<file path="config.mk">
export PLATFORM = ihp-sg13g2
export DESIGN_NAME = eda_lmax_scan
export DESIGN_NICKNAME = d
export VERILOG_FILES = /design/src/rtl/eda_lmax_pkg.sv /design/src/rtl/eda_lmax_cmp.sv /design/src/rtl/eda_lmax_scan.sv
export SDC_FILE = /design/constraint.sdc
export NUM_CORES = 1
export LEC_CHECK = 0
export ABC_AREA = 1
export BUFFER_PORTS_ARGS = -buffer_cell sg13g2_buf_2
export CAP_MARGIN = 10
export CORE_MARGIN = 20
export CORE_UTILIZATION = 30
export DETAILED_ROUTE_END_ITERATION = 6
export HOLD_SLACK_MARGIN = 0.08
export PLACE_DENSITY = 0.51
export SYNTH_ARGS = -nofsm -noshare
export SYNTH_HDL_FRONTEND = slang
export SYNTH_SLANG_ARGS = --single-unit
</file>
<file path="constraint.sdc">
create_clock -name clk -period 3.67 [get_ports clk]
set_input_delay 0.1835 -clock clk [delete_from_list [all_inputs] [get_ports clk]]
set_output_delay 0.1835 -clock clk [all_outputs]
set_load 0.005 [all_outputs]
</file>
<file path="src/rtl/eda_lmax_pkg.sv">
// rtl/eda_lmax_pkg.sv - shared types and neighbour constants for the local-maximum scan
package eda_lmax_pkg;

    typedef enum logic [1:0] {
        CLS_NOT_MAX    = 2'd0,
        CLS_PLATEAU    = 2'd1,
        CLS_STRICT_MAX = 2'd2
    } lmax_class_t;

    typedef enum logic [1:0] {
        ST_IDLE  = 2'd0,
        ST_SCAN  = 2'd1,
        ST_FLUSH = 2'd2
    } lmax_state_t;

    // Bit positions in the neighbour-valid mask (shared with the image RAM).
    localparam int NB_UPLEFT    = 7;
    localparam int NB_UP        = 6;
    localparam int NB_UPRIGHT   = 5;
    localparam int NB_LEFT      = 4;
    localparam int NB_RIGHT     = 3;
    localparam int NB_DOWNLEFT  = 2;
    localparam int NB_DOWN      = 1;
    localparam int NB_DOWNRIGHT = 0;
    localparam int NUM_NB       = 8;

    // Pixel slot of the center inside the 9-pixel window, counted from the LSB.
    localparam int CENTER_SLOT  = 4;

    // The window carries the center between left and right, so mask bits at or
    // above the center position sit one pixel slot higher in the window.
    function automatic int nb_slot(input int dir);
        return (dir >= CENTER_SLOT) ? dir + 1 : dir;
    endfunction

endpackage

</file>
<file path="src/rtl/eda_lmax_cmp.sv">
// rtl/eda_lmax_cmp.sv - combinational 3x3 local-maximum classifier
//   window_i : 9 pixels, MSB first upleft..downright
//   valid_i  : neighbour-inside-image mask, bit7 upleft .. bit0 downright
//   class_o  : NOT_MAX if any valid neighbour is larger, PLATEAU if any equal, else STRICT_MAX
module eda_lmax_cmp
    import eda_lmax_pkg::*;
#(
    parameter int PIXEL_WIDTH = 8
) (
    input  logic [9*PIXEL_WIDTH-1:0] window_i,
    input  logic [7:0]               valid_i,
    output lmax_class_t              class_o
);

    logic [PIXEL_WIDTH-1:0] center;
    logic [PIXEL_WIDTH-1:0] nb;
    logic                   any_gt;
    logic                   any_eq;

    assign center = window_i[CENTER_SLOT*PIXEL_WIDTH +: PIXEL_WIDTH];

    always_comb begin
        nb     = '0;
        any_gt = 1'b0;
        any_eq = 1'b0;
        for (int d = 0; d < NUM_NB; d++) begin
            nb = window_i[nb_slot(d)*PIXEL_WIDTH +: PIXEL_WIDTH];
            // Out-of-image neighbours carry undefined data and are skipped.
            if (valid_i[d]) begin
                if (nb > center) begin
                    any_gt = 1'b1;
                end else if (nb == center) begin
                    any_eq = 1'b1;
                end
            end
        end
        if (any_gt) begin
            class_o = CLS_NOT_MAX;
        end else if (any_eq) begin
            class_o = CLS_PLATEAU;
        end else begin
            class_o = CLS_STRICT_MAX;
        end
    end

endmodule

</file>
<file path="src/rtl/eda_lmax_scan.sv">
// rtl/eda_lmax_scan.sv - raster-scan controller emitting a class code per pixel
//   start/busy/done          : scan control
//   center_addr              : registered {i, j} to the image RAM
//   window_values/neigh_*    : combinational RAM read data for center_addr
//   out_valid/out_ready/...  : per-pixel result stream (address + class)
//   num_strict/num_plateau   : saturating per-scan statistics
module eda_lmax_scan
    import eda_lmax_pkg::*;
#(
    parameter int M           = 16,
    parameter int N           = 16,
    parameter int PIXEL_WIDTH = 8,
    parameter int J_WIDTH     = $clog2(M),
    parameter int I_WIDTH     = $clog2(N),
    parameter int ADDR_WIDTH  = I_WIDTH + J_WIDTH,
    parameter int CNT_WIDTH   = ADDR_WIDTH + 1
) (
    input  logic                     clk,
    input  logic                     reset_n,
    input  logic                     start,
    output logic                     busy,
    output logic                     done,
    output logic [ADDR_WIDTH-1:0]    center_addr,
    input  logic [9*PIXEL_WIDTH-1:0] window_values,
    input  logic [7:0]               neigh_addr_valid,
    output logic                     out_valid,
    input  logic                     out_ready,
    output logic [ADDR_WIDTH-1:0]    out_addr,
    output logic [1:0]               out_class,
    output logic [CNT_WIDTH-1:0]     num_strict,
    output logic [CNT_WIDTH-1:0]     num_plateau
);

    localparam logic [ADDR_WIDTH-1:0] LAST_ADDR = {ADDR_WIDTH{1'b1}};
    localparam logic [CNT_WIDTH-1:0]  CNT_MAX   = {CNT_WIDTH{1'b1}};

    lmax_state_t             state_q, state_d;
    logic [ADDR_WIDTH-1:0]   center_q, center_d;
    logic                    valid_q, valid_d;
    logic [ADDR_WIDTH-1:0]   oaddr_q, oaddr_d;
    lmax_class_t             oclass_q, oclass_d;
    logic [CNT_WIDTH-1:0]    strict_q, strict_d;
    logic [CNT_WIDTH-1:0]    plateau_q, plateau_d;
    logic                    busy_q, busy_d;
    logic                    done_q, done_d;

    lmax_class_t             cls;
    logic                    slot_free;

    eda_lmax_cmp #(
        .PIXEL_WIDTH (PIXEL_WIDTH)
    ) u_cmp (
        .window_i (window_values),
        .valid_i  (neigh_addr_valid),
        .class_o  (cls)
    );

    assign slot_free = !valid_q || out_ready;

    always_ff @(posedge clk or negedge reset_n) begin
        if (!reset_n) begin
            state_q   <= ST_IDLE;
            center_q  <= '0;
            valid_q   <= 1'b0;
            oaddr_q   <= '0;
            oclass_q  <= CLS_NOT_MAX;
            strict_q  <= '0;
            plateau_q <= '0;
            busy_q    <= 1'b0;
            done_q    <= 1'b0;
        end else begin
            state_q   <= state_d;
            center_q  <= center_d;
            valid_q   <= valid_d;
            oaddr_q   <= oaddr_d;
            oclass_q  <= oclass_d;
            strict_q  <= strict_d;
            plateau_q <= plateau_d;
            busy_q    <= busy_d;
            done_q    <= done_d;
        end
    end

    always_comb begin
        state_d   = state_q;
        center_d  = center_q;
        valid_d   = valid_q;
        oaddr_d   = oaddr_q;
        oclass_d  = oclass_q;
        strict_d  = strict_q;
        plateau_d = plateau_q;
        busy_d    = busy_q;
        done_d    = 1'b0;
        case (state_q)
            ST_IDLE: begin
                if (start) begin
                    state_d   = ST_SCAN;
                    center_d  = '0;
                    strict_d  = '0;
                    plateau_d = '0;
                    busy_d    = 1'b1;
                end
            end
            ST_SCAN: begin
                if (slot_free) begin
                    valid_d  = 1'b1;
                    oaddr_d  = center_q;
                    oclass_d = cls;
                    if (cls == CLS_STRICT_MAX && strict_q != CNT_MAX) begin
                        strict_d = strict_q + CNT_WIDTH'(1);
                    end
                    if (cls == CLS_PLATEAU && plateau_q != CNT_MAX) begin
                        plateau_d = plateau_q + CNT_WIDTH'(1);
                    end
                    // M is a power of two, so a plain increment carries j into i.
                    center_d = center_q + ADDR_WIDTH'(1);
                    if (center_q == LAST_ADDR) begin
                        state_d = ST_FLUSH;
                    end
                end
            end
            ST_FLUSH: begin
                if (valid_q && out_ready) begin
                    valid_d = 1'b0;
                    done_d  = 1'b1;
                    busy_d  = 1'b0;
                    state_d = ST_IDLE;
                end
            end
            default: begin
                state_d = ST_IDLE;
            end
        endcase
    end

    assign busy        = busy_q;
    assign done        = done_q;
    assign center_addr = center_q;
    assign out_valid   = valid_q;
    assign out_addr    = oaddr_q;
    assign out_class   = oclass_q;
    assign num_strict  = strict_q;
    assign num_plateau = plateau_q;

endmodule

</file>
Word level (Yosys, flattened, before mapping)
Index checks and enable logic that the tools add are counted.
W data, S select, Z words.
Operators by class
  equality and inequality tests: 21
  muxes and demuxes: 64
  $lt $le $gt $ge: 8
  reductions and logical operators: 16
  $add $sub $neg: 3
Operators by type and width (count)
  $eq A8 B8 Y1: 8
  $gt A8 B8 Y1: 8
  $mux W1: 45
  $mux W9: 5
  $pmux W9 S2: 2
  $add A9 B1 Y9 const B: 2
  $ne A9 B9 Y1 const B: 2
  $mux W8: 2
  $pmux W8 S2: 1
  $mux W2: 6
  $ne A2 B2 Y1 const B: 6
  $reduce_and A4 Y1: 3
  $reduce_and A3 Y1: 3
  $add A8 B1 Y8 const B: 1
  $eq A8 B8 Y1 const B: 1
  $pmux W2 S3: 1
  $reduce_bool A2 Y1: 3
  $eq A2 B1 Y1 const B: 2
  $eq A2 B2 Y1 const B: 2
  $pmux W1 S2: 2
  $logic_and A1 B1 Y1: 3
  $logic_not A2 Y1: 1
  $reduce_and A2 Y1: 1
  $logic_not A1 Y1: 1
  $logic_or A1 B1 Y1: 1
Word-level totals
  word-level logic and storage cells: 121
  bits in registers: 41
  output and inout bits: 39

Depth between registers and ports, before layout
Gate-level depths: netlist of run 1.
  depth after elaboration: 32
  gate-level depth with buffers: 20

Cells and area by module
From an unflattened synthesis of run 1, not the netlist that was laid out.
Unflattened totals
  cell total of the unflattened synthesis: 626
  area total of the unflattened synthesis: 7014.2 um^2
By module, submodules not included
  eda_lmax_scan: area an instance 3679.6 um^2, cells each 235, sequential area each 2008.5 um^2, times used 1
  eda_lmax_cmp: area an instance 3334.6 um^2, cells each 391, sequential area each 0.0 um^2, times used 1

Least setup slack after synthesis of run 1
Ideal clock, no wire load.
  path type: input-to-reg
  start: in window_values[34]
  end: reg plateau_q[0], in the netlist num_plateau[0]
  slack: 2205 ps
  cell stages on the path: 15
  required time: 3550 ps
  arrival time: 1346 ps
  cells stage by stage: buf_16 buf_16 xor2_1 nor2_2 nand3b_1 nor2_2 nor2b_1 nand2_1 nand3_1 nor2b_2 nand4_1 nand2_2 nand2_2 nand2_1 nand2_1
On the way
  word-level cells in the longest chain between the ends: 31
RTL lines
  start, declared: line eda_lmax_scan.sv:24  | input logic [9*PIXEL_WIDTH-1:0] window_values,
  branches (longest 26 deep; another with $gt A8 B8 Y1)
  $mux W2 (*): line eda_lmax_cmp.sv:37  | if (any_gt) begin
  $eq A2 B1 Y1 (*): line eda_lmax_scan.sv:112  | if (cls == CLS_PLATEAU && plateau_q != CNT_MAX) begin
  $logic_and A1 B1 Y1 (*): line eda_lmax_scan.sv:112
  $ne A2 B2 Y1 (no source line) (*)
  $reduce_and A4 Y1 (no source line) (*)
  end signal, assigned: line eda_lmax_scan.sv:78  | plateau_q <= plateau_d;
  end, declared: line eda_lmax_scan.sv:43  | logic [CNT_WIDTH-1:0] plateau_q, plateau_d;
Mark *: on every way between the ends.
A chain may end at the register's enable or synchronous reset.

Worst setup path after layout of run 1
  start: in window_values[35]
  end: reg plateau_q[4], in the netlist num_plateau[4]
The elaborated chain is that of the path after synthesis.

==> parameters.txt, run 1 <==
Parameter                              Value

Logic synthesis
  Post-synthesis average cell area ... 11.5 um2
  Synthesized net count ... 673
  Part of the Yosys area used for sequential elements ... 0.296
  Count of state elements after synthesis ... 41
  Synth unique cells ... 31
  Gate count of the mapped netlist ... 589
  Warnings, synthesis ... 1
  Netlist area before placement ... 6790 um2

Worst setup path
  Delay contributed by the slowest stage of the critical path ... 0.21 ns
  Critical Path Start Type ... input port
  Element type at the critical path end ... flip-flop
  Worst EP required ... 3.72 ns
  Cells along the critical path ... buf_2 > buf_1 > buf_1 > inv_2 > nand2_1 > nand2_2 > nor2_2 > nor2b_1 > a21oi_1 > nand2_1 > nand2_1 > nor2b_1 > nand4_1 > nand2_2 > buf_1 > nand3_1 > nand2_1
  Slowest-stage cell, CP ... nand4_1
  Cell mode on critical path ... nand2_1
  Worst setup path start ... window_values[35]
  Worst flop-to-flop path startpoint ... num_plateau[0]
  Category of the critical setup timing path ... input port to flip-flop
  Max FO, Critical Path ... 8
  Worst path arrival time ... 1.95 ns

Detailed routing
  Residual DRC count ... 0
  Final ANT Viol Nets ... 0
  Post-detailed-routing wire length ... 18000 um
  Wire length per cell after detailed routing ... 24.4 um
  Total iterations of the first detailed-routing run ... 4
  Via-to-Cell Ratio ... 5.43
  Via count ... 4005
  Starting DRT DRC Count ... 162

Clock tree
  Number of gates resized after cts ... 0
  Post CTS Setup Buffer Count ... 0
  TritonCTS Sinks ... 41
  Insertion delay of the later-clocked pin in the worst-skew pair ... 0.17 ns
  Clock root cell ... buf_8
  Depth of the CTS H-tree ... 3
  CTS tree ... built
  Number of hold-repair buffers added at the cts stage ... 0
  TritonCTS buffer count ... 9
  Number of buffers on the longest clock path ... 2
  Clock transition at the register clock pins on the worst setup and hold paths after CTS ... 0.03 ns

Timing
  Worst Max-Slew Pin Slew ... 0.257 ns
  RSZ-0062 raised after global routing ... no
  Slew Viols, Final ... 0
  Final critical delay including setup and external delays ... 1.89 ns
  Max Clock Freq ... 528 MHz
  Final critical-path share of the clock period ... 0.516
  Hold Fails Final Rpt ... 0
  Pins over their fanout limit ... 0
  Setup-violating endpoint count in the final report ... 0
  Post-Route Setup TNS ... 0 ns
  Clock skew ... 0.00274 ns
  Max-Slew Margin vs Limit ... 0.897

Hold path
  Min-delay worst type ... input port to flip-flop
  Startpoint of the lowest-slack hold path ... out_ready

Floorplan
  Die area ... 36300 um2
  Number of top-level pins ... 123
  Horiz. Die Dim ... 190 um
  Die height ... 190 um
  Area of the core region ... 22100 um2
  Cell Rows ... 39
  TAP cells ... 0
  Initial core utilization ... 0.307

Global routing
  Wire length of the first global-routing pass ... 27500 um
  Metal4 Resource Use GR ... 0
  Combined global-route utilization of all metal layers ... 0.0664
  Metal2 usage ... 0.168
  Metal3 track demand over resource ... 0.105
  Overflow left after global routing ... 0
  Maximum number of pins on one net before global-route repair ... 9
  Initial antenna violation count ... 0
  Vias in the first global route ... 4161
  Most crowded layer after global routing ... Metal2

Cells and area
  Core occupancy in the finished layout ... 0.359
  Number of standard cells in the final layout excluding fillers ... 738
  Antenna diodes ... 0
  Proportion of layout cells with a drive suffix above 1 ... 0.229
  Fillers ... 1524
  Relative area change from synthesis to final layout ... 16.8%
  Number of nets at the end of the flow ... 817

Pwr
  IR Drop Worst-Case VDD ... 0.00420 V
  Pwr/cell area ... 187 nW/um2
  Leak Pwr ... 909 nW
  Total power ... 1.48 mW

Placed design
  Cells after DPL ... 722
  Weighted congestion at the end of routability-driven global placement ... 0.549
  Total of buffers placed on input and output ports ... 122
  DP Wirelength ... 15100 um

Flow run
  Number of max-capacitance violations reported ... 0

Run status
  Run status ... completed
==> kinds of logic (layout without fill, tap and decap cells) <==
logic type	after synthesis	in the layout	synth area share
xor gates and xnor gates	8	8	0.0171
DFF	41	41	0.296
buffers and inverters	97	246	0.136
AOI/OAI and AO/OA	80	80	0.114
and+or+nand+nor	360	360	0.429
muxes	3	3	0.00802
==> synthesized netlist by cell type (all sizes together) <==
library cell / instances / area [um2]
a21o: 2 / 25.4
a21oi: 26 / 241
a22oi: 21 / 228
and2: 1 / 9.07
buf: 16 / 414
dfrbpq: 41 / 2010
inv: 81 / 506
mux2: 3 / 54.4
nand2: 196 / 1460
nand2b: 23 / 214
nand3: 32 / 290
nand3b: 2 / 25.4
nand4: 8 / 87.1
nor2: 59 / 472
nor2b: 20 / 185
nor3: 18 / 163
o21ai: 31 / 281
or2: 1 / 9.07
xnor2: 1 / 14.5
xor2: 7 / 102
==> sequential cells by signal (all words and copies together) (netlist names) <==
signal and count:
num_plateau 9, num_strict 9, center_addr 8, out_addr 8, out_class 2, state_q 2, busy 1, done 1
out_valid 1
==> critical path: cells and delay by family <==
kind | cells | cell delay (ns)
buf+inv | 5 | 0.65
compound gates | 1 | 0.09
simple gates | 11 | 1.03
==> cell usage in the layout, fill, tap and decap left out, drive strengths merged, types with 3 or more instances in the layout <==
cell type	instances
nand2b	23
o21ai	31
nand4	8
nor2b	20
dfrbpq	41
a22oi	21
xor2	7
nor2	59
nand2	196
buf	158
nand3	32
inv	88
nor3	18
mux2	3
a21oi	26
==> power breakdown <==
group          total (mW)  internal [mW]  switching, mW
Sequential          0.736          0.706         0.0300
Clock               0.310          0.186          0.123
Combinational       0.438          0.164          0.274
Total                1.48           1.06          0.427
==> area by class of cell <==
cell class	instances	area [um2]	area share
multi-input cells	451	3860	0.487
inverters	81	506	0.0639
repair buffers	149	1300	0.164
flip-flops and latches	41	2010	0.253
clock inverters	7	38.1	0.00481
clock buffers	9	212	0.0268
==> worst paths after layout <==
| path | slack, ns | cells after the start | end |
|---|---|---|---|
| min in group asynchronous | 0.25 | 1 | out_valid |
| max | 1.78 | 17 | num_plateau[4] |
| min | 0.23 | 3 | done |
| min reg2reg | 0.29 | 2 | out_addr[6] |
| max in group asynchronous | 2.63 | 4 | num_plateau[7] |
| max reg2reg | 1.98 | 21 | num_plateau[3] |
==> metrics by stage <==
stage               worst slack (ns)  instance area, um2  hold WS (ns)
floorplan                       2.20                6790         0.266
global placement                1.63                7670         0.277
detailed placement              1.58                7670         0.280
CTS                             1.77                7930         0.221
global route                    1.56                7930         0.232
finish                          1.78                7930         0.230
==> metal layers <==
metal	up-vias	wire (um)	share of wire
Metal3	64	7960	0.44
Metal1	2189	-	-
Metal5	-	0	0
Metal2	1752	9740	0.54
Metal4	0	276	0.015
(Power assumes the default switching activity.)
==> inputs of run 2 (changes only) <==
- ABC_AREA: 1 -> 0
- PLACE_DENSITY: 0.51 -> 0.52
- clock period: 3.67 -> 1.7 ns (I/O delays scaled with it)
==> parameters.txt, run 2 <==
Parameter                              Value

Run status
  Run status ... completed

Hold path
  Min-delay worst type ... input port to flip-flop

Cells and area
  Relative area change from synthesis to final layout ... 27.5%
  Most common cell after layout, fill and taps aside ... buf_2
  Fillers ... 1548 (+1.6%)
  Number of nets at the end of the flow ... 806 (-1.3%)
  Highest-count cells in the layout ignoring fill and taps ... buf_2 (118), buf_1 (72), xor2_1 (52), inv_1 (48), o21ai_1 (44)
  Antenna diodes ... 0 (unchanged)
  Proportion of layout cells with a drive suffix above 1 ... 0.250 (+0.0213)
  Core occupancy in the finished layout ... 0.394 (+0.0354)

Floorplan
  Die height ... 195 um (+2.7%)
  TAP cells ... 0 (unchanged)
  Die area ... 38200 um2 (+5.4%)
  Initial core utilization ... 0.309 (+0.00200)
  Area of the core region ... 23400 um2 (+6.2%)
  Cell Rows ... 40 (+2.6%)
  Number of top-level pins ... 123 (unchanged)
  Horiz. Die Dim ... 195 um (+2.7%)

Logic synthesis
  Post-synthesis cell type with the largest combined area ... dfrbpq_1
  Count of state elements after synthesis ... 41 (unchanged)
  Netlist area before placement ... 7250 um2 (+6.9%)
  Most common library cells after synthesis ... xor2_1 (52), o21ai_1 (44), dfrbpq_1 (41), inv_1 (41), nand2_1 (38)
  Part of the Yosys area used for sequential elements ... 0.277 (-0.0191)
  Top cell type's share of synthesized area ... 0.277 (-0.0191)
  Gate count of the mapped netlist ... 521 (-12%)
  Synth unique cells ... 37 (+19%)
  Most frequent cell after synthesis ... xor2_1
  Synthesized net count ... 605 (-10%)
  Largest cells by area after synthesis ... dfrbpq_1 (28%), xor2_1 (10%), o21ai_1 (5.5%)
  Post-synth top flop ... dfrbpq_1
  Warnings, synthesis ... 1 (unchanged)
  Post-synthesis average cell area ... 13.9 um2 (+21%)

Detailed routing
  Total iterations of the first detailed-routing run ... 4 (unchanged)
  Metal2 wire length ... 9860 um (+1.2%)
  Routed Metal4 length ... 354 um (+28%)
  Metal3 Routed Length ... 8750 um (+9.8%)
  Residual DRC count ... 0 (unchanged)
  Via-to-Cell Ratio ... 5.72 (+5.5%)
  Via count ... 4162 (+3.9%)
  Post-detailed-routing wire length ... 19000 um (+5.4%)
  Wire length per cell after detailed routing ... 26.1 um (+7.0%)
  Final ANT Viol Nets ... 0 (unchanged)
  Starting DRT DRC Count ... 236 (+46%)

Timing
  Clock skew ... 0.00374 ns (+0.00101 ns)
  Pins over their fanout limit ... 0 (unchanged)
  Max-Slew Margin vs Limit ... 0.900 (+0.00301)
  Post-Route Setup TNS ... 0 ns (unchanged)
  Final Worst Setup Slack ... 0.0997 ns (-1.68 ns)
  Worst Max-Slew Pin Slew ... 0.250 ns (-0.00756 ns)
  Final critical-path share of the clock period ... 0.941
  Setup-violating endpoint count in the final report ... 0 (unchanged)
  Hold Fails Final Rpt ... 0 (unchanged)
  Final critical delay including setup and external delays ... 1.60 ns
  Max Clock Freq ... 625 MHz
  RSZ-0062 raised after global routing ... yes
  Slew Viols, Final ... 0 (unchanged)

Clock tree
  Insertion delay of the later-clocked pin in the worst-skew pair ... 0.17 ns (about the same)
  TritonCTS Sinks ... 41 (unchanged)
  Clock root cell ... buf_8
  Number of hold-repair buffers added at the cts stage ... 0 (unchanged)
  Clock transition at the register clock pins on the worst setup and hold paths after CTS ... 0.03 ns (about the same)
  TritonCTS buffer count ... 9 (unchanged)
  Number of buffers on the longest clock path ... 2 (unchanged)
  Depth of the CTS H-tree ... 3 (unchanged)
  CTS tree ... built

Worst setup path
  Slowest-stage cell, CP ... a221oi_1
  Critical Path Start Type ... input port
  Cells along the critical path ... buf_4 > buf_8 > inv_1 > or4_1 > a221oi_1 > o21ai_1 > o21ai_1 > and2_2 > nand4_1 > buf_4 > buf_8 > nor3_2 > mux2_1
  Element type at the critical path end ... flip-flop
  Worst EP required ... 1.75 ns (-1.97 ns)
  Worst path arrival time ... 1.65 ns (-0.30 ns)
  Category of the critical setup timing path ... input port to flip-flop
  Delay contributed by the slowest stage of the critical path ... 0.22 ns (about the same)
  Max FO, Critical Path ... 8 (unchanged)

Global routing
  Maximum number of pins on one net before global-route repair ... 9 (unchanged)
  Overflow left after global routing ... 0 (unchanged)
  Wire length of the first global-routing pass ... 29300 um (+6.6%)
  Combined global-route utilization of all metal layers ... 0.0658 (-0.000599)
  Initial antenna violation count ... 0 (unchanged)
  Vias in the first global route ... 4407 (+5.9%)

Placed design
  Weighted congestion at the end of routability-driven global placement ... 0.627 (+14%)
  Setup slack at placement ... -0.217 ns (-1.80 ns)
  DP Wirelength ... 16100 um (+6.7%)
  Total of buffers placed on input and output ports ... 122 (unchanged)

Pwr
  IR Drop Worst-Case VDD ... 0.00351 V (-17%)
  Total power ... 3.13 mW (+110%)
  Leak Pwr ... 933 nW (+2.6%)
  Pwr/cell area ... 339 nW/um2 (+81%)

Flow run
  Number of max-capacitance violations reported ... 0 (unchanged)
-- run 2: changes by cell type in the layout (fill, tap and decap cells not counted), moves of 19 or more --
cell      previous run  this run
buf_1               27        72
a221oi_1             0        19
inv_1               74        48
xor2_1               7        52
buf_8                9        28
nand2_1            187        38
-- run 2: report_power, final --
group	internal (mW)	switching [mW]	total, mW
clock	0.401	0.257	0.658
sequential	1.54	0.105	1.64
combinational	0.445	0.386	0.831
-- run 2: path summary, 6_finish.rpt --
| kind | startpoint | end | slack, ns | depth (start not counted) |
|---|---|---|---|---|
| setup reg to reg | num_strict[0] | num_strict[2] | 0.18 | 7 |
| setup / recovery | window_values[32] | num_strict[2] | 0.1 | 13 |
| max in group asynchronous | reset_n | num_strict[0] | 1.01 | 3 |
| min in group asynchronous | reset_n | num_plateau[4] | 0.16 | 1 |
| hold / removal | out_ready | state_q[1] | 0.14 | 4 |
| hold reg to reg | out_class[1] | out_class[1] | 0.28 | 2 |
-- run 2: timing repair --
item	in CTS	in global routing
gates cloned	0	0
gates resized for setup	2	31
setup endpoints to repair	9	18
setup buffers	0	7
pin swaps	3	23
-- run 2: cell type report --
type / count / area (um2) / area share
inverter: 44 / 259 / 0.0281
timing repair buffer: 219 / 2250 / 0.243
clock buffer: 9 / 212 / 0.0230
sequential: 41 / 2010 / 0.217
multi-input combinational: 407 / 4480 / 0.484
clock inverter: 7 / 38.1 / 0.00412
-- run 2: cells by family (layout without fill, tap and decap cells) --
family	count (synthesis)	count (layout)	share of synthesized area
simple gates	231	231	0.308
compound gates	104	104	0.151
buf+inv	73	279	0.110
xor+xnor	54	54	0.108
flops	41	41	0.277
mux	18	18	0.0450
-- run 2: metrics by stage --
step / cell area (um2) / std cells / hold slack (ns)
6_report: 9240 / 727 / 0.140
5_1_grt: 9240 / 727 / 0.143
4_1_cts: 8900 / 720 / 0.136
3_5_place_dp: 8640 / 704 / 0.277
3_3_place_gp: 8640 / 704 / 0.274
2_1_floorplan: 7250 / 521 / 0.182
-- run 2: worst max-delay path, delay by kind of cell --
kind	cells	cell delay (ns)
simple gates	4	0.53
mux	1	0.17
compound gates	3	0.41
buf+inv	5	0.43
-- run 2: per-layer routing --
metal | global-route usage | part of all wire | up-vias
Metal5 | 0 | 0 | -
Metal2 | 0.159 | 0.52 | 1864
Metal1 | - | - | 2245
Metal4 | 0.00139 | 0.019 | 0
Metal3 | 0.108 | 0.46 | 53
==> inputs of run 3 (changes only) <==
- SYNTH_HIERARCHICAL: unset -> 1
==> parameters.txt, run 3 <==
Parameter                              Value

Placed design
  DP Wirelength ... 16200 um (+0.27%)
  Cells after DPL ... 747 (+6.1%)
  Weighted congestion at the end of routability-driven global placement ... 0.567 (-9.5%)
  Total of buffers placed on input and output ports ... 122 (unchanged)

Floorplan
  Die height ... 195 um (-0.49%)
  Initial core utilization ... 0.307 (-0.00189)
  Horiz. Die Dim ... 195 um (-0.49%)
  Die area ... 37800 um2 (-0.97%)
  TAP cells ... 0 (unchanged)
  Number of top-level pins ... 123 (unchanged)
  Cell Rows ... 40 (unchanged)
  Area of the core region ... 23300 um2 (-0.62%)

Detailed routing
  Residual DRC count ... 0 (unchanged)
  Wire length per cell after detailed routing ... 25.2 um (-3.5%)
  Via-to-Cell Ratio ... 5.77 (+0.72%)
  Total iterations of the first detailed-routing run ... 4 (unchanged)
  Via count ... 4538 (+9.0%)
  Starting DRT DRC Count ... 169 (-28%)
  Final ANT Viol Nets ... 0 (unchanged)
  Metal2 wire length ... 10300 um (+4.4%)
  Metal3 Routed Length ... 8990 um (+2.7%)
  Routed Metal4 length ... 528 um (+49%)
  Post-detailed-routing wire length ... 19800 um (+4.5%)

Clock tree
  Clock root cell ... buf_8
  CTS tree ... built
  Insertion delay of the later-clocked pin in the worst-skew pair ... 0.17 ns (about the same)
  Clock transition at the register clock pins on the worst setup and hold paths after CTS ... 0.03 ns (about the same)
  Number of buffers on the longest clock path ... 2 (unchanged)
  TritonCTS buffer count ... 9 (unchanged)
  Number of hold-repair buffers added at the cts stage ... 0 (unchanged)
  TritonCTS Sinks ... 41 (unchanged)
  Depth of the CTS H-tree ... 3 (unchanged)

Worst setup path
  Max FO, Critical Path ... 8 (unchanged)
  Worst setup path start ... window_values[34]
  FF-to-FF path depth ... 5 (-2)
  Category of the critical setup timing path ... input port to flip-flop
  Worst flop-to-flop path startpoint ... state_q[0]
  Setup slack of the worst register-to-register path ... 0.39 ns (+0.21 ns)
  Worst EP required ... 1.76 ns (about the same)
  Worst path arrival time ... 1.94 ns (+0.29 ns)
  Element type at the critical path end ... flip-flop
  End point of the critical path ... num_strict[6]
  R2R Path End ... busy
  Critical Path Start Type ... input port

Timing
  Hold Fails Final Rpt ... 0 (unchanged)
  Worst Max-Slew Pin Slew ... 0.388 ns (+0.139 ns)
  Final critical-path share of the clock period ... 1.11 (+0.165)
  Slew Viols, Final ... 0 (unchanged)
  Final critical delay including setup and external delays ... 1.88 ns (+0.280 ns)
  Max Clock Freq ... 532 MHz (-15%)
  Pins over their fanout limit ... 0 (unchanged)
  Clock skew ... 0.00159 ns (-0.00216 ns)
  Setup-violating endpoint count in the final report ... 17 (+17)
  RSZ-0062 raised after global routing ... yes
  Max-Slew Margin vs Limit ... 0.845 (-0.0553)
  Final Worst Setup Slack ... -0.180 ns (-0.280 ns)

Pwr
  IR Drop Worst-Case VDD ... 0.00336 V (-4.1%)
  Pwr/cell area ... 316 nW/um2 (-6.8%)
  Leak Pwr ... 889 nW (-4.8%)

Logic synthesis
  Synth unique cells ... 38 (+2.7%)
  Part of the Yosys area used for sequential elements ... 0.280 (+0.00343)
  Post-synthesis cell type with the largest combined area ... dfrbpq_1
  Most frequent cell after synthesis ... o21ai_1
  Largest cells by area after synthesis ... dfrbpq_1 (28%), xor2_1 (10%), o21ai_1 (7.7%)
  Synthesized net count ... 613 (+1.3%)
  Count of state elements after synthesis ... 41 (unchanged)
  Top cell type's share of synthesized area ... 0.280 (+0.00343)
  Gate count of the mapped netlist ... 529 (+1.5%)
  Most common library cells after synthesis ... o21ai_1 (61), xor2_1 (50), nand2b_1 (48)
  Warnings, synthesis ... 4 (+3)
  Netlist area before placement ... 7160 um2 (-1.2%)
  Post-synth top flop ... dfrbpq_1
  Post-synthesis average cell area ... 13.5 um2 (-2.7%)

Global routing
  Combined global-route utilization of all metal layers ... 0.0690 (+0.00314)
  Vias in the first global route ... 4669 (+5.9%)
  Overflow left after global routing ... 0 (unchanged)
  Initial antenna violation count ... 0 (unchanged)
  Wire length of the first global-routing pass ... 30700 um (+4.8%)
  Maximum number of pins on one net before global-route repair ... 9 (unchanged)

Hold path
  Min-delay worst type ... input port to async pin

Run status
  Run status ... finished, violations left
  Violations in the final reports ... setup timing

Cells and area
  Core occupancy in the finished layout ... 0.426 (+0.0320)
  Antenna diodes ... 0 (unchanged)
  Most common cell after layout, fill and taps aside ... buf_2
  Number of standard cells in the final layout excluding fillers ... 787 (+8.3%)
  Highest-count cells in the layout ignoring fill and taps ... buf_2 (132), buf_1 (112), o21ai_1 (61), xor2_1 (50), nand2b_1 (48)
  Relative area change from synthesis to final layout ... 38.7%
  Proportion of layout cells with a drive suffix above 1 ... 0.260 (+0.0101)
  Number of nets at the end of the flow ... 866 (+7.4%)

Flow run
  Number of max-capacitance violations reported ... 0 (unchanged)
## run 3: changes by cell type in the layout (fill, tap and decap cells not counted), moves of 7 or more
cell	previous run	this run
a221oi_1	19	12
buf_1	72	112
buf_16	2	9
buf_2	118	132
buf_8	28	19
inv_1	48	38
mux2_1	18	9
nand2_1	38	29
nand2b_1	32	48
nor2_1	32	23
nor3_1	15	5
o21ai_1	44	61
or2_1	1	8
## run 3: how the worst min path moves through the flow
stage / from / endpoint / slack [ns] / cells past startpoint
after floorplan: reset_n / busy / 0.18 / 0
final: reset_n / center_addr[7] / 0.13 / 1
after global routing: reset_n / center_addr[7] / 0.12 / 1
after CTS: reset_n / out_addr[3] / 0.12 / 1
after detailed placement: out_addr[6] / out_addr[6] / 0.29 / 2
after global placement: out_addr[6] / out_addr[6] / 0.28 / 2
## run 3: kinds of logic (layout without fill, tap and decap cells)
logic type / after synthesis / after routing / share of synthesized area
buffers and inverters: 57 / 315 / 0.0805
flip-flops: 41 / 41 / 0.280
multiplexers: 10 / 10 / 0.0256
AO/OA/AOI/OAI: 117 / 117 / 0.162
AND/OR/NAND/NOR: 249 / 249 / 0.340
XOR/XNOR: 55 / 55 / 0.111
## run 3: stage by stage
step | power [mW] | area (um2) | hold slack (ns) | setup TNS, ns | setup slack [ns]
global route | 3.32 | 9930 | 0.118 | -3.86 | -0.288
CTS | 3.15 | 9710 | 0.120 | -1.91 | -0.151
global placement | 2.40 | 8910 | 0.279 | -5.65 | -0.370
finish | 3.14 | 9930 | 0.131 | -1.82 | -0.180
detailed placement | 2.42 | 8910 | 0.292 | -6.12 | -0.397
floorplan | 2.03 | 7220 | 0.182 | -0.125 | -0.0537
## run 3: area by class of cell
| class | instances | area, um2 |
|---|---|---|
| clock buffer | 9 | 212 |
| multi-input combinational | 431 | 4780 |
| clock inverter | 7 | 38.1 |
| fill | 1504 | 13400 |
| inverter | 32 | 176 |
| timing repair buffer | 267 | 2710 |
| sequential | 41 | 2010 |
## run 3: where the power goes
part / switching [mW] / internal [mW]
logic: 0.393 / 0.448
registers: 0.108 / 1.52
clock network: 0.267 / 0.401
## run 3: repair_timing
| item | in CTS | in global routing |
|---|---|---|
| setup endpoints to repair | 18 | 18 |
| resized for setup | 44 | 20 |
| pin swaps | 36 | 40 |
| setup buffers | 19 | 5 |
## run 3: metal layers
metal | vias to the layer above | part of all wire | GRT usage
Metal5 | - | 0.00061 | 0
Metal3 | 90 | 0.45 | 0.112
Metal2 | 2047 | 0.52 | 0.168
Metal4 | 3 | 0.027 | 0.00174
Metal1 | 2398 | - | -
## run 3: worst max-delay path: stages
cell	delay, ns
buf_16	0.06
buf_16	0.06
buf_1	0.09
buf_8	0.09
xor2_1	0.12
nor4_2	0.07
buf_2	0.09
buf_1	0.06
nand3_1	0.04
nand4_1	0.13
nor3_2	0.14
nand2_2	0.07
nor3_2	0.11
nand3b_1	0.14
buf_8	0.11
nor4_2	0.20
buf_1	0.12
a21oi_1	0.05
nand2b_1	0.08
